File: config.mk
export PLATFORM = asap7
export DESIGN_NAME = rf_fill
export DESIGN_NICKNAME = d
export VERILOG_FILES = /design/src/rtl/rf_pkg.sv /design/src/rtl/rr_arbiter.sv /design/src/rtl/rf_fill.sv
export SDC_FILE = /design/constraint.sdc
export NUM_CORES = 1
export LEC_CHECK = 0
export BUFFER_PORTS_ARGS = -buffer_cell BUFx2_ASAP7_75t_R
export CAP_MARGIN = 15
export CORE_ASPECT_RATIO = 1.75
export CORE_MARGIN = 1
export CORE_UTILIZATION = 40
export CORNER = BC
export DETAILED_ROUTE_END_ITERATION = 6
export PLACE_DENSITY = 0.81
export SETUP_SLACK_MARGIN = 20.0
export SKIP_LAST_GASP = 1
export SLEW_MARGIN = 20
export SYNTH_ARGS = -nofsm -noshare
export SYNTH_HDL_FRONTEND = slang
export SYNTH_SLANG_ARGS = --single-unit
File: constraint.sdc
# times in ps, capacitances in fF
create_clock -name clk -period 600 [get_ports clk]
set_input_delay 90 -clock clk [delete_from_list [all_inputs] [get_ports clk]]
set_output_delay 90 -clock clk [all_outputs]
set_load 1 [all_outputs]
File: src/rtl/rf_pkg.sv
// ============================================================================
// Module  : rf_pkg
// Brief   : Shared RF bus entry layout and fill FSM encoding (fill + writeback)
// Revision: 1.0
// ============================================================================
`default_nettype none

package rf_pkg;

  localparam int RF_ENTRY_W    = 35;
  localparam int RF_DATA_W     = 16;
  localparam int RF_VAL_LSB    = 0;
  localparam int RF_TAG_LSB    = 16;
  localparam int RF_LOCKED_BIT = 32;
  localparam int RF_RETR_BIT   = 33;
  localparam int RF_VALID_BIT  = 34;

  typedef enum logic [1:0] {
    ST_IDLE = 2'd0,
    ST_REQ  = 2'd1,
    ST_WAIT = 2'd2,
    ST_FILL = 2'd3
  } fill_state_t;

  function automatic logic [RF_ENTRY_W-1:0] rf_pack(
    input logic                 valid,
    input logic                 retr,
    input logic                 locked,
    input logic [RF_DATA_W-1:0] tag,
    input logic [RF_DATA_W-1:0] val
  );
    return {valid, retr, locked, tag, val};
  endfunction

endpackage

`default_nettype wire

File: src/rtl/rr_arbiter.sv
// ============================================================================
// Module  : rr_arbiter
// Brief   : Combinational round-robin pick of the first pending bit at or after ptr
// Revision: 1.0
// ============================================================================
`default_nettype none

module rr_arbiter #(
  parameter int NCORES = 4,
  parameter int PW     = (NCORES > 1) ? $clog2(NCORES) : 1
) (
  input  logic [NCORES-1:0] pending,
  input  logic [PW-1:0]     rr_ptr,
  output logic [NCORES-1:0] grant_oh,
  output logic [PW-1:0]     grant_idx,
  output logic              any_pending
);

  logic          w_found;
  logic [PW:0]   w_sum;
  logic [PW-1:0] w_idx;

  always_comb begin
    grant_oh    = '0;
    grant_idx   = '0;
    any_pending = |pending;
    w_found     = 1'b0;
    w_sum       = '0;
    w_idx       = '0;
    // Walk outward from the pointer; the extra sum bit catches the wrap.
    for (int k = 0; k < NCORES; k++) begin
      w_sum = {1'b0, rr_ptr} + (PW+1)'(k);
      if (w_sum >= (PW+1)'(NCORES))
        w_sum = w_sum - (PW+1)'(NCORES);
      w_idx = w_sum[PW-1:0];
      if (!w_found && pending[w_idx]) begin
        w_found         = 1'b1;
        grant_oh[w_idx] = 1'b1;
        grant_idx       = w_idx;
      end
    end
  end

endmodule

`default_nettype wire

File: src/rtl/rf_fill.sv
// ============================================================================
// Module  : rf_fill
// Brief   : RF fill engine; one memory read at a time for retrieve-pending
//           entries, round-robin. Option macro: RF_FILL_COALESCE_EN.
// Revision: 1.0
// ============================================================================
`default_nettype none

module rf_fill
  import rf_pkg::*;
#(
  parameter int NCORES = 4
) (
  input  logic                         clk,
  input  logic                         rst,
  input  logic [NCORES*RF_ENTRY_W-1:0] rf_in,
  output logic [NCORES*RF_ENTRY_W-1:0] rf_out,
  output logic                         mem_rd_req,
  output logic [RF_DATA_W-1:0]         mem_rd_addr,
  input  logic                         mem_rd_gnt,
  input  logic                         mem_rd_valid,
  input  logic [RF_DATA_W-1:0]         mem_rd_data,
  output logic                         busy
);

  localparam int PW = (NCORES > 1) ? $clog2(NCORES) : 1;

  fill_state_t          r_state;
  fill_state_t          w_next_state;
  logic [PW-1:0]        r_rr_ptr;
  logic [PW-1:0]        r_sel_idx;
  logic [RF_DATA_W-1:0] r_sel_tag;
  logic [RF_DATA_W-1:0] r_fill_data;
  logic                 r_rd_req;
  logic [RF_DATA_W-1:0] r_rd_addr;

  logic [NCORES-1:0]    w_pending;
  logic [NCORES-1:0]    w_grant_oh;
  logic [PW-1:0]        w_grant_idx;
  logic                 w_any_pending;
  logic [RF_DATA_W-1:0] w_grant_tag;
  logic [PW-1:0]        w_ptr_next;
  logic                 w_fill;

  rr_arbiter #(
    .NCORES (NCORES),
    .PW     (PW)
  ) u_arb (
    .pending     (w_pending),
    .rr_ptr      (r_rr_ptr),
    .grant_oh    (w_grant_oh),
    .grant_idx   (w_grant_idx),
    .any_pending (w_any_pending)
  );

  always_comb begin
    w_grant_tag = '0;
    for (int i = 0; i < NCORES; i++) begin
      if (w_grant_oh[i])
        w_grant_tag = w_grant_tag | rf_in[i*RF_ENTRY_W + RF_TAG_LSB +: RF_DATA_W];
    end
  end

  always_ff @(posedge clk) begin
    if (rst)
      r_state <= ST_IDLE;
    else
      r_state <= w_next_state;
  end

  always_comb begin
    w_next_state = r_state;
    case (r_state)
      ST_IDLE: if (w_any_pending) w_next_state = ST_REQ;
      ST_REQ:  if (mem_rd_gnt)    w_next_state = ST_WAIT;
      ST_WAIT: if (mem_rd_valid)  w_next_state = ST_FILL;
      ST_FILL: w_next_state = ST_IDLE;
      default: w_next_state = ST_IDLE;
    endcase
  end

  assign w_ptr_next = (r_sel_idx == PW'(NCORES - 1)) ? '0 : r_sel_idx + 1'b1;

  // Selection is captured once on IDLE exit and held until FILL completes.
  always_ff @(posedge clk) begin
    if (rst) begin
      r_rr_ptr    <= '0;
      r_sel_idx   <= '0;
      r_sel_tag   <= '0;
      r_fill_data <= '0;
      r_rd_req    <= 1'b0;
      r_rd_addr   <= '0;
    end else begin
      if (r_state == ST_IDLE && w_any_pending) begin
        r_sel_idx <= w_grant_idx;
        r_sel_tag <= w_grant_tag;
        r_rd_req  <= 1'b1;
        r_rd_addr <= w_grant_tag;
      end
      if (r_state == ST_REQ && mem_rd_gnt)
        r_rd_req <= 1'b0;
      if (r_state == ST_WAIT && mem_rd_valid)
        r_fill_data <= mem_rd_data;
      if (r_state == ST_FILL)
        r_rr_ptr <= w_ptr_next;
    end
  end

  assign w_fill      = (r_state == ST_FILL);
  assign mem_rd_req  = r_rd_req;
  assign mem_rd_addr = r_rd_addr;
  assign busy        = (r_state != ST_IDLE);

  for (genvar i = 0; i < NCORES; i++) begin : g_entry
    logic [RF_ENTRY_W-1:0] w_ent;
    logic [RF_DATA_W-1:0]  w_tag;
    logic                  w_tag_hit;
    logic                  w_hit;

    assign w_ent        = rf_in[i*RF_ENTRY_W +: RF_ENTRY_W];
    assign w_tag        = w_ent[RF_TAG_LSB +: RF_DATA_W];
    assign w_pending[i] = w_ent[RF_RETR_BIT] & ~w_ent[RF_VALID_BIT];
    // A retagged or no-longer-retrieving entry must not take stale data.
    assign w_tag_hit    = w_ent[RF_RETR_BIT] && (w_tag == r_sel_tag);

`ifdef RF_FILL_COALESCE_EN
    assign w_hit = w_fill && w_tag_hit &&
                   ((r_sel_idx == PW'(i)) || !w_ent[RF_VALID_BIT]);
`else
    assign w_hit = w_fill && w_tag_hit && (r_sel_idx == PW'(i));
`endif

    assign rf_out[i*RF_ENTRY_W +: RF_ENTRY_W] =
      w_hit ? rf_pack(1'b1, 1'b0, w_ent[RF_LOCKED_BIT], w_tag, r_fill_data) : w_ent;
  end

endmodule

`default_nettype wire

File: asap7_excerpts/config.mk
# Excerpt of asap7/config.mk
# The design's config.mk overrides what is set with ?=.
export DONT_USE_CELLS          = *x1p*_ASAP7* *xp*_ASAP7*
export DONT_USE_CELLS          += SDF* ICG*
export IO_PLACER_H             ?= M4
export IO_PLACER_V             ?= M5
export MIN_ROUTING_LAYER       ?= M2
export MIN_CLK_ROUTING_LAYER   ?= M4
export MAX_ROUTING_LAYER       ?= M7
File: asap7_excerpts/tech.lef
# Excerpt of asap7/lef/asap7_tech_1x_201209.lef
LAYER M1
  TYPE ROUTING ;
  DIRECTION VERTICAL ;
  PITCH 0.036 ;
  WIDTH 0.018 ;
END M1
LAYER M2
  TYPE ROUTING ;
  DIRECTION HORIZONTAL ;
  WIDTH 0.018 ;
  PITCH 0.045 0.036 ;
END M2
LAYER M3
  TYPE ROUTING ;
  DIRECTION VERTICAL ;
  PITCH 0.036 ;
  WIDTH 0.018 ;
END M3
LAYER M4
  TYPE ROUTING ;
  DIRECTION HORIZONTAL ;
  PITCH 0.048 ;
  WIDTH 0.024 ;
END M4
LAYER M5
  TYPE ROUTING ;
  DIRECTION VERTICAL ;
  PITCH 0.048 ;
  WIDTH 0.024 ;
END M5
LAYER M6
  TYPE ROUTING ;
  DIRECTION HORIZONTAL ;
  PITCH 0.064 ;
  WIDTH 0.032 ;
END M6
LAYER M7
  TYPE ROUTING ;
  DIRECTION VERTICAL ;
  PITCH 0.064 ;
  WIDTH 0.032 ;
  TYPE ROUTING ;
  DIRECTION VERTICAL ;
END M7
# Excerpt of asap7/lef/asap7sc7p5t_28_R_1x_220121a.lef
SITE asap7sc7p5t
  CLASS CORE ;
  SIZE 0.054 BY 0.270 ;
END asap7sc7p5t
File: asap7_excerpts/setRC.tcl
# Excerpt of asap7/setRC.tcl
# Resistance in kohm and capacitance in fF, per um of wire. Final timing uses extracted values instead.
set_layer_rc -layer M2 -resistance 4.62311E-02 -capacitance 1.84542E-01
set_layer_rc -layer M3 -resistance 3.63251E-02 -capacitance 1.53955E-01
set_layer_rc -layer M4 -resistance 2.03083E-02 -capacitance 1.89434E-01
set_layer_rc -layer M5 -resistance 1.93005E-02 -capacitance 1.71593E-01
set_layer_rc -layer M6 -resistance 1.18619E-02 -capacitance 1.76146E-01
set_layer_rc -layer M7 -resistance 1.25311E-02 -capacitance 1.47030E-01
set_wire_rc -signal -resistance 3.23151E-02 -capacitance 1.73323E-01
set_wire_rc -clock -resistance 5.13971E-02 -capacitance 1.44549E-01
File: asap7_excerpts/cells.lib
/* An excerpt, not the whole library; the values are those that the flow read. It holds, for a
   selection of cell families, the type with the most total area after synthesis of run 1. Some
   cells of the worst setup path after synthesis of run 1 are included. Delay tables are given for
   some arcs of that path. Where several tables fit an arc's edges, the slowest sets its delay;
   tables that set no delay on this path are left out. Further tables are examples, with their first
   few index points only. All files have the units and conditions of the first. Everything else is
   left out. */
/* asap7/lib/NLDM/asap7sc7p5t_AO_RVT_FF_nldm_211120.lib.gz */
library (asap7sc7p5t_AO_RVT_FF_nldm_211120) {
  delay_model : table_lookup;
  capacitive_load_unit (1,ff);
  leakage_power_unit : "1pW";
  time_unit : "1ps";
  voltage_unit : "1V";
  input_threshold_pct_fall : 50;
  input_threshold_pct_rise : 50;
  nom_temperature : 0;
  nom_voltage : 0.77;
  output_threshold_pct_fall : 50;
  output_threshold_pct_rise : 50;
  slew_lower_threshold_pct_fall : 10;
  slew_lower_threshold_pct_rise : 10;
  slew_upper_threshold_pct_fall : 90;
  slew_upper_threshold_pct_rise : 90;
  operating_conditions (PVT_0P77V_0C) {
    process : 1;
    temperature : 0;
    voltage : 0.77;
  }
  lu_table_template (delay_template_7x7_x1) {
    variable_1 : input_net_transition;
    variable_2 : total_output_net_capacitance;
  }
  cell (AO21x1_ASAP7_75t_R) {
    area : 0.08748;
    leakage_power () {
      value : 82.0151;
    }
    pin (Y) {
      direction : output;
      function : "(A1 * A2) + (B)";
    }
    pin (A1) {
      direction : input;
      capacitance : 0.620008;
    }
    pin (A2) {
      direction : input;
      capacitance : 0.634173;
    }
    pin (B) {
      direction : input;
      capacitance : 0.634463;
    }
  }
  cell (AO21x2_ASAP7_75t_R) {
    area : 0.10206;
    pin (Y) {
      direction : output;
      function : "(A1 * A2) + (B)";
      timing () {
        related_pin : "B";
        timing_sense : positive_unate;
        timing_type : combinational;
        when : "(!A1 * A2)";
        cell_rise (delay_template_7x7_x1) {
          index_1 ("5, 10, 20, 40, 80, 160, 320");
          index_2 ("1.44, 2.88, 5.76, 11.52, 23.04, 46.08, 92.16");
          values ( \
            "11.8225, 14.0856, 18.1421, 25.875, 41.1293, 71.5359, 132.269", \
            "13.3961, 15.6574, 19.7166, 27.4601, 42.7185, 73.1292, 133.864", \
            "15.9764, 18.2653, 22.3374, 30.0745, 45.3483, 75.7634, 136.507", \
            "19.4953, 21.8314, 25.9568, 33.7272, 49.038, 79.4501, 140.198", \
            "23.9711, 26.4113, 30.6222, 38.3914, 53.7344, 84.267, 144.957", \
            "29.3924, 32.0813, 36.4641, 44.2767, 59.5077, 89.9553, 150.651", \
            "35.201, 38.3243, 43.0847, 51.0984, 66.3452, 96.8847, 157.531" \
          );
        }
      }
    }
    pin (A1) {
      direction : input;
      capacitance : 0.619635;
    }
    pin (A2) {
      direction : input;
      capacitance : 0.635558;
    }
    pin (B) {
      direction : input;
      capacitance : 0.635811;
    }
  }
}
/* asap7/lib/NLDM/asap7sc7p5t_INVBUF_RVT_FF_nldm_220122.lib.gz */
library (asap7sc7p5t_INVBUF_RVT_FF_nldm_211120) {
  lu_table_template (delay_template_7x7_x1) {
    variable_1 : input_net_transition;
    variable_2 : total_output_net_capacitance;
  }
  cell (BUFx2_ASAP7_75t_R) {
    area : 0.0729;
    leakage_power () {
      value : 86.9786;
    }
    pin (Y) {
      direction : output;
      function : "A";
    }
    pin (A) {
      direction : input;
      capacitance : 0.577042;
    }
  }
  cell (BUFx6f_ASAP7_75t_R) {
    area : 0.1458;
    pin (Y) {
      direction : output;
      function : "A";
      timing () {
        related_pin : "A";
        timing_sense : positive_unate;
        timing_type : combinational;
        cell_fall (delay_template_7x7_x1) {
          index_1 ("5, 10, 20, 40, 80, 160, 320");
          index_2 ("2.88, 5.76, 11.52, 23.04, 46.08, 92.16, 184.32");
          values ( \
            "11.6621, 13.293, 16.0337, 20.8956, 30.1405, 48.369, 84.7359", \
            "13.3651, 14.9841, 17.745, 22.5971, 31.841, 50.0699, 86.4332", \
            "16.4406, 18.0847, 20.795, 25.6444, 34.9128, 53.1437, 89.5148", \
            "20.8547, 22.59, 25.426, 30.38, 39.6808, 57.9089, 94.2168", \
            "27.0463, 28.9333, 31.9833, 37.1106, 46.4456, 64.7215, 101.006", \
            "35.7222, 37.8226, 41.1084, 46.4533, 55.8543, 74.0139, 110.301", \
            "48.2373, 50.5824, 54.2681, 60.1279, 69.7688, 87.9994, 124.265" \
          );
        }
      }
    }
    pin (A) {
      direction : input;
      capacitance : 1.33316;
    }
  }
}
/* asap7/lib/NLDM/asap7sc7p5t_SIMPLE_RVT_FF_nldm_211120.lib.gz */
library (asap7sc7p5t_SIMPLE_RVT_FF_nldm_250407) {
  lu_table_template (delay_template_7x7) {
    variable_1 : input_net_transition;
    variable_2 : total_output_net_capacitance;
  }
  cell (NOR2x1_ASAP7_75t_R) {
    area : 0.08748;
    cell_leakage_power : 45.8729;
    leakage_power () {
      value : 45.8729;
    }
    pin (Y) {
      direction : output;
      function : "(!A * !B)";
    }
    pin (A) {
      direction : input;
      capacitance : 1.08944;
    }
    pin (B) {
      direction : input;
      capacitance : 1.10419;
    }
  }
  cell (OR5x1_ASAP7_75t_R) {
    area : 0.11664;
    pin (Y) {
      direction : output;
      function : "(A) + (B) + (C) + (D) + (E)";
      timing () {
        related_pin : "E";
        timing_sense : positive_unate;
        timing_type : combinational;
        cell_fall (delay_template_7x7) {
          index_1 ("5, 10, 20, 40, 80, 160, 320");
          index_2 ("0.72, 1.44, 2.88, 5.76, 11.52, 23.04, 46.08");
          values ( \
            "31.5083, 34.6834, 39.835, 48.3359, 63.0679, 90.3514, 143.77", \
            "32.3439, 35.5111, 40.6736, 49.1681, 63.9006, 91.1815, 144.6", \
            "33.7983, 36.968, 42.1233, 50.6051, 65.3382, 92.6386, 146.06", \
            "36.176, 39.3605, 44.5211, 53.0345, 67.7755, 95.0875, 148.482", \
            "39.1863, 42.4702, 47.7857, 56.4203, 71.3412, 98.781, 152.188", \
            "43.464, 46.8916, 52.3713, 61.2829, 76.4368, 104.05, 157.606", \
            "50.9656, 54.6716, 60.5459, 69.905, 85.5438, 113.487, 167.243" \
          );
        }
      }
    }
    pin (A) {
      direction : input;
      capacitance : 0.56734;
    }
    pin (B) {
      direction : input;
      capacitance : 0.522478;
    }
    pin (C) {
      direction : input;
      capacitance : 0.520474;
    }
    pin (D) {
      direction : input;
      capacitance : 0.52088;
    }
    pin (E) {
      direction : input;
      capacitance : 0.561649;
    }
  }
}
/* asap7/lib/NLDM/asap7sc7p5t_SEQ_RVT_FF_nldm_220123.lib */
library (asap7sc7p5t_SEQ_RVT_FF_nldm_220123) {
  power_lut_template (passive_power_template_7x1) {
    variable_1 : input_transition_time;
  }
  cell (DFFHQNx1_ASAP7_75t_R) {
    area : 0.2916;
    leakage_power () {
      value : 150.698;
    }
    pin (QN) {
      direction : output;
      function : "IQN";
    }
    pin (CLK) {
      direction : input;
      capacitance : 0.52201;
      internal_power () {
        when : "(!D * !QN)";
        fall_power (passive_power_template_7x1) {
          index_1 ("5, 10");
          values ( \
            "0.729938, 0.724046" \
          );
        }
      }
    }
    pin (D) {
      direction : input;
      capacitance : 0.62135;
    }
    ff (IQN,IQNN) {
      clocked_on : "CLK";
      next_state : "!D";
    }
  }
}
## Cells and area after synthesis of run 1, for the excerpt's cell types

Cells by type:

| cell type | number | area (µm²) |
|---|---|---|
| DFFHQNx1 | 39 | 11.372 |
| BUFx2 | 94 | 6.853 |
| AO21x1 | 73 | 6.386 |
| NOR2x1 | 67 | 5.861 |
| AO21x2 | 34 | 3.470 |
| BUFx6f | 14 | 2.041 |
| OR5x1 | 3 | 0.350 |
| other types (29) | 272 | 30.224 |
| total | 596 | 66.558 |

## Cell delays on the worst setup path before layout of run 1

Ideal clock, no wire load.

| launch | value |
|---|---|
| kind | in2out |
| input arrival | 90.0 ps |

Arc by arc:

| cell type | timing arc | edge in and out | input slew (ps) | fanout | load capacitance (fF) | cell delay (ps) |
|---|---|---|---|---|---|---|
| XNOR2x2 | B -> Y | rise -> fall | 0.0 | 1 | 0.66 | 21.9 |
| OR4x1 | A -> Y | fall -> fall | 7.0 | 1 | 0.56 | 21.5 |
| OR5x1 | E -> Y | fall -> fall | 9.1 | 1 | 0.61 | 31.7 |
| OR4x1 | C -> Y | fall -> fall | 10.7 | 1 | 1.33 | 28.5 |
| BUFx6f | A -> Y | fall -> fall | 13.1 | 7 | 9.67 | 17.8 |
| BUFx12f | A -> Y | fall -> fall | 11.7 | 10 | 11.02 | 16.0 |
| NOR2x1 | B -> Y | fall -> rise | 9.2 | 1 | 0.63 | 6.9 |
| AO21x2 | B -> Y | rise -> rise | 10.7 | 1 | 1.00 | 12.9 |

| at the end point | value |
|---|---|
| arrival | 247.1 ps |
| required time | 510.0 ps |
| setup slack | 262.9 ps |

==> results of run 1 <==
==> how the worst min path moves through the flow <==
stage | slack, ps | endpoint | from | cells past startpoint
floorplan | 39 | mem_rd_req | mem_rd_req | 1
global placement | 40 | mem_rd_req | mem_rd_req | 1
detailed placement | 40 | mem_rd_req | mem_rd_req | 1
CTS | 41 | mem_rd_req | mem_rd_req | 1
global route | 43 | mem_rd_req | mem_rd_req | 1
finish | 40 | mem_rd_req | mem_rd_req | 1
==> power by group through the flow <==
| stage | Clock [W] | Combinational, W | Sequential (W) |
|---|---|---|---|
| floorplan | 0 | 0.000146 | 0.000125 |
| global placement | 0 | 0.000186 | 0.000137 |
| detailed placement | 0 | 0.000186 | 0.000137 |
| CTS | 0.0000737 | 0.000187 | 0.000133 |
| global route | 0.0000761 | 0.000194 | 0.000134 |
| finish | 0.0000734 | 0.000187 | 0.000133 |
==> through the flow <==
step	worst slack, ps	cell area (um^2)	hold WS (ps)	instances	total power [W]
after floorplan	262.9	66.56	38.79	596	0.0002702
after global placement	160.2	81.68	40.28	903	0.0003227
after detailed placement	158.8	81.68	40.49	903	0.0003233
after CTS	150.2	82.60	40.64	911	0.0003939
after global routing	142.0	82.60	43.43	911	0.0004039
final	148.8	82.60	40.49	911	0.0003940
==> Yosys cell counts, types with 5 or more instances <==
| master | instances | area share |
|---|---|---|
| AO21x1 | 73 | 0.096 |
| AO21x2 | 34 | 0.052 |
| XNOR2x2 | 24 | 0.058 |
| NAND2x1 | 30 | 0.039 |
| DFFHQNx1 | 39 | 0.17 |
| BUFx6f | 14 | 0.031 |
| OR4x1 | 20 | 0.031 |
| OA211x2 | 37 | 0.065 |
| AND2x2 | 14 | 0.018 |
| AND3x1 | 6 | 0.0079 |
| OAI22x1 | 8 | 0.018 |
| INVx1 | 40 | 0.026 |
| NOR2x1 | 67 | 0.088 |
| OA21x2 | 5 | 0.0077 |
| XNOR2x1 | 10 | 0.026 |
| AO222x2 | 18 | 0.047 |
| XOR2x2 | 5 | 0.012 |
| BUFx2 | 94 | 0.10 |
| BUFx3 | 15 | 0.020 |
| AO22x1 | 8 | 0.016 |
==> flip-flops by register name (all words and copies together), names as in the netlist <==
name         cells
mem_rd_addr     16
mem_rd_req       1
r_fill_data     16
r_rr_ptr         2
r_sel_idx        2
r_state          2
==> cells by family after synthesis <==
family,Yosys count,share of synthesized area
buf+inv,171,0.1967
xor+xnor,39,0.09617
simple gates,150,0.2046
flops,39,0.1709
compound gates,197,0.3317
==> metal layers <==
layer | wire length, um | vias to the layer above | share of wire | GRT usage
M1 | - | 2378 | - | -
M2 | 612 | 3205 | 0.29 | 0.1914
M3 | 1062 | 549 | 0.50 | 0.2422
M4 | 310 | 140 | 0.15 | 0.04831
M5 | 137 | 0 | 0.065 | 0.04393
M6 | 0 | 0 | 0 | 0
M7 | 0 | - | 0 | 0
==> layout make-up <==
type,instances,area share
well taps,124,0.04378
multi-input cells,386,0.5096
clock inverters,2,0.002118
inverters,44,0.02401
clock buffers,6,0.009003
flip-flops and latches,39,0.1377
repair buffers,310,0.2738
==> results.toml, run 1 <==
[run_status]
outcome = "complete, no violations"

[global_routing]
grt_overflow_total = 0
grt_pass1_vias = 6004
grt_pass1_wl_um = 3081
grt_max_degree = 39
track_usage = 0.1086

[yosys]
seq_area_frac_synth = 0.1709
syn-num-nets = 756
netlist_instances = 596
synth_cell_types = 36
yosys_register_bits = 39
async_reset_ff_frac = 0
synth_top_flop_cell = "DFFHQNx1"
avgSynthCellArea_um2 = 0.1117
yosys_warnings = 1
synth_area_um2 = 66.56

[clocking]
cts_tree = "done"
cts_buffers = 5
holdBufCountCts = 0
clk_pin_slew_worst_paths_ps = 20
clockRootBuffer = "BUFx4"
ctsLongestPathBuffers = 2
post-cts-setup-buffer-count = 0
clock-sinks = 39
post_cts_resized = 0
htree_levels = 2
clk_latency_ps = 43

[drt]
via_count = 6272
drt_pass1_iterations = 4
wire_per_inst_um = 2.330
drt_iter0_markers = 144
drt-total-wl_um = 2123
drc = 0
vias_per_cell = 6.885
antenna_left = 0

[pwr]
p_sw_frac = 0.3432
intPower_w = 0.0002587
p_leak_nw = 46.23
ir_drop_mv = 1.061
clkPwrFrac = 0.186
pwr-share-comb = 0.475
seq_power_share = 0.339
p_switching_w = 0.0001352
powerDensity_mw_per_mm2 = 4770

[final_layout]
final-seq-area_um2 = 11.37
drive_above_1_share = 0.5870
nets = 946
final_cell_mix = "309 x BUFx2, 73 x AO21x1, 67 x NOR2x1"
multi_input_area_um2 = 42.09
antenna_cells = 0
finish.utilization = 0.5076
final_common_cell = "BUFx2"
area_delta_synth_final_pct = 24.10
fillCellCount = 870

[timing]
fin_skew_ps = 2.077
fmax_mhz = 2216
fin_crit_ps = 451.2
min_period_over_period = 0.7520
relSlewSlack = 0.2637
fin_tns_setup_ps = 0
finalSetupViolations = 0
report.final.slew_viol_count = 0
worstMarginPinSlew_ps = 235.6
rsz0062_at_grt = "no"
hold_violations = 0

[setup_path]
crit_path_frequent_cell = "OR4x1"
cpLargestDelayFamily = "simple AND/OR/NAND/NOR gates"
r2r_start = "r_rr_ptr[1]"
worst-path-stages = 6
critical-path-max-stage-delay_ps = 99
worstPathRequired_ps = 510
reg2regPathDepth = 6
worstPathArrival_ps = 361
start_kind = "flop"
worstPathCellList = "XNOR2x1 > OR4x1 > OR5x1 > OR4x1 > AO21x2 > BUFx2"
cp-endpoint = "rf_out[77]"
r2r_end = "mem_rd_addr[1]"
cp-startpoint = "mem_rd_addr[8]"
critPathBufInv = 1
path_max_fanout = 34
end_kind = "primary output"
cp_slowest_cell = "OR4x1"
r2r_slack_ps = 333
crit_type = "reg -> out"

[floorplan]
die_y_um = 19.06
initial_utilization = 0.4091
dieArea_um2 = 224.0
rows = 62
core_um2 = 162.7
dieWidth_um = 11.75
io-pin-count = 318

[place]
gp_congestion = 0.5548
dp_hpwl_um = 1738
io_buffers = 309

[worst_hold_path]
hold_path_class = "reg -> reg"

[job]
maxCapViolations = 0
Power figures use the tool's default switching activity.
==> run 2, diff against run 1 <==
==> constraint.sdc (replaced) <==
# times in ps, capacitances in fF
create_clock -name clk -period 471 [get_ports clk]
set_input_delay 70.65 -clock clk [delete_from_list [all_inputs] [get_ports clk]]
set_output_delay 70.65 -clock clk [all_outputs]
set_load 1 [all_outputs]
==> run 2 against run 1 <==
Register-to-register slack got worse by 130 ps. Combinational power increased by 28%. Via count is 0.35% lower. Worst setup slack got worse by 82 ps. Highest routed layer unchanged. Die area unchanged. Clock skew is 0.32 ps higher.
==> results.toml, run 2 (synthesized netlist as in run 1, its figures left out) <==
[floorplan]
io-pin-count = 318
initial_utilization = 0.4091
rows = 62
core_um2 = 162.7
dieArea_um2 = 224.0
die_y_um = 19.06
dieWidth_um = 11.75

[final_layout]
fillCellCount = 867
antenna_cells = 0
final_common_cell = "BUFx2"
finish.utilization = 0.5102
drive_above_1_share = 0.5891
nets = 950
final_cell_area_um2 = 83.02
area_delta_synth_final_pct = 24.73
final_cell_mix = "309 x BUFx2, 73 x AO21x1, 67 x NOR2x1"

[timing]
fin_crit_ps = 403.8
fmax_mhz = 2476
hold_violations = 0
fin_tns_setup_ps = 0
fin_skew_ps = 2.397
rsz0062_at_grt = "no"
min_period_over_period = 0.8573
finalSetupViolations = 0
report.final.slew_viol_count = 0
relSlewSlack = 0.4058
worstMarginPinSlew_ps = 190.1

[setup_path]
worstPathRequired_ps = 400
worst-path-stages = 8
start_kind = "flop"
path_max_fanout = 24
worstPathArrival_ps = 333
worstPathCellList = "XNOR2x1 > OR4x1 > OR5x1 > OR4x1 > BUFx3 > NOR2x1 > AO21x1 > BUFx2"
end_kind = "primary output"
r2r_slack_ps = 202
reg2regPathDepth = 6
cp_slowest_cell = "DFFHQNx1"
critical-path-max-stage-delay_ps = 60
cpLargestDelayFamily = "simple AND/OR/NAND/NOR gates"
crit_type = "reg -> out"
critPathBufInv = 2
crit_path_frequent_cell = "OR4x1"

[drt]
drt_iter0_markers = 135
drt-total-wl_um = 2125
drt_pass1_iterations = 4
drc = 0
vias_per_cell = 6.831
wire_per_inst_um = 2.322
via_count = 6250
antenna_left = 0

[pwr]
ir_drop_mv = 1.717
p_leak_nw = 46.95
powerDensity_mw_per_mm2 = 6038

[place]
gp_congestion = 0.5507
dp_hpwl_um = 1747
io_buffers = 309
placed_area_um2 = 82.09

[global_routing]
grt_max_degree = 39
grt_pass1_wl_um = 3143
track_usage = 0.1102
grt_pass1_vias = 6028
grt_overflow_total = 0

[worst_hold_path]
hold_path_class = "in -> reg"
worstHoldPathCells = 2

[clocking]
post_cts_resized = 0
clk_pin_slew_worst_paths_ps = 19
cts_buffers = 5
cts_tree = "done"
clk_latency_ps = 43
ctsLongestPathBuffers = 2
clock-sinks = 39
htree_levels = 2
clockRootBuffer = "BUFx4"
holdBufCountCts = 0
post-cts-setup-buffer-count = 0

[run_status]
outcome = "complete, no violations"

[job]
maxCapViolations = 0
## run 2: cell types whose count changed in the layout (fill, tap and decap cells not counted), sizes merged
| cell | change |
|---|---|
| INV | -1 |
| BUF | +5 |
## run 2: worst reg2reg max path, delay by kind of cell, from the launching register on
family	cells	stage delay, ps
AO/OA/AOI/OAI	4	147
AND/OR/NAND/NOR	1	16
flip-flops	1	64
buffers and inverters	1	42
## run 2: per-stage QoR
step / hold WS [ps] / total power [W] / cells / worst slack, ps
after floorplan: 38.79 / 0.0003443 / 596 / 172.6
after global placement: 40.20 / 0.0004117 / 907 / 98.55
after detailed placement: 40.50 / 0.0004123 / 907 / 96.01
after CTS: 32.68 / 0.0005023 / 915 / 69.18
after global routing: 32.36 / 0.0005151 / 915 / 56.23
final: 32.43 / 0.0005013 / 915 / 67.20
## run 2: power by group
| part | internal (W) | switching (W) |
|---|---|---|
| registers | 0.000143 | 0.0000263 |
| clock network | 0.0000460 | 0.0000469 |
| logic | 0.000144 | 0.0000950 |
| total | 0.000333 | 0.000168 |
## run 2: metal layers
layer,vias to the layer above,track usage,part of all wire,wire length [um]
M1,2384,-,-,-
M2,3160,0.2040,0.30,627
M3,561,0.2420,0.50,1069
M4,145,0.04704,0.14,298
M5,0,0.04123,0.061,129
M6,0,0,0,0
M7,-,0,0,0
## run 2: final timing paths
path	start	endpoint
worst min register to register	mem_rd_req	mem_rd_req
worst max register to register	r_rr_ptr[1]	mem_rd_addr[1]
worst max-delay path	mem_rd_addr[8]	rf_out[73]
worst min-delay path	rst	mem_rd_req
## run 2: final cells by class
| class | count | area, um^2 | area share |
|---|---|---|---|
| Clock inverter | 1 | 0.07290 | 0.0008781 |
| Inverter | 44 | 1.983 | 0.02388 |
| Timing Repair Buffer | 314 | 23.02 | 0.2773 |
| Sequential cell | 39 | 11.37 | 0.1370 |
| Clock buffer | 7 | 0.8602 | 0.01036 |
| Multi-Input combinational cell | 386 | 42.09 | 0.5070 |
| Tap cell | 124 | 3.616 | 0.04355 |
==> run 3, diff against run 2 <==
--- a/config.mk
+++ b/config.mk
@@ -5,6 +5,7 @@
 export SDC_FILE = /design/constraint.sdc
 export NUM_CORES = 1
 export LEC_CHECK = 0
+export ABC_AREA = 1
 export BUFFER_PORTS_ARGS = -buffer_cell BUFx2_ASAP7_75t_R
 export CAP_MARGIN = 15
 export CORE_ASPECT_RATIO = 1.75
@@ -12,7 +13,7 @@
 export CORE_UTILIZATION = 40
 export CORNER = BC
 export DETAILED_ROUTE_END_ITERATION = 6
-export PLACE_DENSITY = 0.81
+export PLACE_DENSITY = 0.78
 export SETUP_SLACK_MARGIN = 20.0
 export SKIP_LAST_GASP = 1
 export SLEW_MARGIN = 20
==> run 3 against run 2 <==
Worst setup slack improved by 7.9 ps. Critical path type unchanged. Power is 15% higher. Critical path depth rose by 1.
==> results.toml, run 3 <==
[floorplan]
dieWidth_um = 12.81
initial_utilization = 0.4089
dieArea_um2 = 268.1
io-pin-count = 318
core_um2 = 200.2
rows = 69
die_y_um = 20.93

[timing]
finalSetupViolations = 0
fin_crit_ps = 395.9
fin_tns_setup_ps = 0
fin_skew_ps = 3.136
fmax_mhz = 2526
final.setup.worst_slack_ps = 75.09
report.final.slew_viol_count = 0
relSlewSlack = 0.3943
hold_violations = 0
rsz0062_at_grt = "no"
worstMarginPinSlew_ps = 193.8
min_period_over_period = 0.8406

[setup_path]
start_kind = "flop"
worstPathCellList = "NAND2x1 > AND3x1 > AND5x1 > AND3x1 > NAND2x1 > BUFx6f > NAND2x1 > OAI21x1 > BUFx2"
crit_path_frequent_cell = "NAND2x1"
crit_type = "reg -> out"
critical-path-max-stage-delay_ps = 64
path_max_fanout = 22
worstPathArrival_ps = 325
end_kind = "primary output"
worstPathRequired_ps = 400
cp_slowest_cell = "DFFHQNx1"

[final_layout]
antenna_cells = 0
drive_above_1_share = 0.4835
final_common_cell = "BUFx2"
area_delta_synth_final_pct = 21.30
fillCellCount = 1112
nets = 1098
final_cell_mix = "309 x BUFx2, 102 x NAND2x1, 95 x OAI21x1"
finish.utilization = 0.4960

[yosys]
yosysMostFrequentCell = "BUFx2"
yosysTopAreaCell = "DFFHQNx1"
netlist_instances = 747
seq_area_frac_synth = 0.1389
synth_common_cells = "115 x BUFx2, 102 x NAND2x1, 95 x OAI21x1"
yosys_warnings = 1
yosys_register_bits = 39
avgSynthCellArea_um2 = 0.1096
syn-num-nets = 907
synth_area_leaders = "DFFHQNx1 14%, OAI21x1 14%, NAND2x1 11%"
synth_cell_types = 37
synth_top_flop_cell = "DFFHQNx1"
synth_area_um2 = 81.87
synth_top_area_frac = 0.1389
async_reset_ff_frac = 0

[worst_hold_path]
hold_path_class = "in -> reg"

[clocking]
post_cts_resized = 0
holdBufCountCts = 0
cts_tree = "done"
clk_latency_ps = 44
htree_levels = 2
clockRootBuffer = "BUFx4"
clk_pin_slew_worst_paths_ps = 23
cts_buffers = 5
post-cts-setup-buffer-count = 0
clock-sinks = 39
ctsLongestPathBuffers = 2

[drt]
drt_iter0_markers = 89
drc = 0
drt_pass1_iterations = 2
vias_per_cell = 6.503
via_count = 7004
drt-total-wl_um = 2496
antenna_left = 0
wire_per_inst_um = 2.318

[pwr]
p_leak_nw = 60.16
ir_drop_mv = 2.040
powerDensity_mw_per_mm2 = 5811

[place]
dp_hpwl_um = 2122
gp_congestion = 0.5452
io_buffers = 309
pre_cts_slack_ps = 111.7

[global_routing]
grt_pass1_wl_um = 3687
grt_overflow_total = 0
grt_pass1_vias = 6912
track_usage = 0.1096
grt_max_degree = 35

[run_status]
outcome = "complete, no violations"

[job]
maxCapViolations = 0
==> run 3: cell type report <==
class | instances | area (um^2) | area share
Timing Repair Buffer | 316 | 23.20 | 0.2336
Multi-Input combinational cell | 511 | 56.95 | 0.5735
Tap cell | 138 | 4.024 | 0.04052
Clock inverter | 3 | 0.2916 | 0.002936
Clock buffer | 5 | 0.5103 | 0.005139
Inverter | 65 | 2.960 | 0.02980
Sequential cell | 39 | 11.37 | 0.1145
==> run 3: through the flow <==
step                      std cells  power (W)  hold WS [ps]  cell area (um^2)
after floorplan                 747  0.0004210         52.40             81.87
after global placement         1069  0.0004952         51.32             98.50
after detailed placement       1069  0.0004973         51.26             98.50
after CTS                      1077  0.0005787         41.61             99.30
after global routing           1077  0.0005951         41.83             99.30
final                          1077  0.0005771         42.35             99.30
==> run 3: per-layer routing <==
metal	track usage	routed length, um
M7	0	0
M3	0.2508	1302
M6	0	0
M2	0.1942	750
M5	0.03424	131
M4	0.04748	312
==> run 3: power breakdown <==
part	switching, W	internal [W]	leakage, nW
Combinational	0.000153	0.000164	53.2
Clock	0.0000539	0.0000307	0.609
Sequential	0.0000305	0.000145	6.34
==> run 3: critical path: cells and delay by family, from the launching register on <==
family / cells / cell delay (ps)
buf+inv: 2 / 50
flops: 1 / 64
simple gates: 6 / 145
compound gates: 1 / 9
==> run 3: cells by family after synthesis <==
logic type,synth area share
AOI/OAI and AO/OA,0.3079
and+or+nand+nor,0.2817
xor gates and xnor gates,0.1060
DFF,0.1389
buffers and inverters,0.1654
==> run 3: path summary, 6_finish.rpt <==
kind / start / to / slack, ps / cells after the start
hold reg to reg: mem_rd_req / mem_rd_req / 52 / 2
hold / removal: rf_in[99] / mem_rd_addr[13] / 42 / 3
setup / recovery: mem_rd_addr[15] / rf_out[81] / 75 / 9
setup reg to reg: r_rr_ptr[0] / mem_rd_addr[13] / 150 / 11
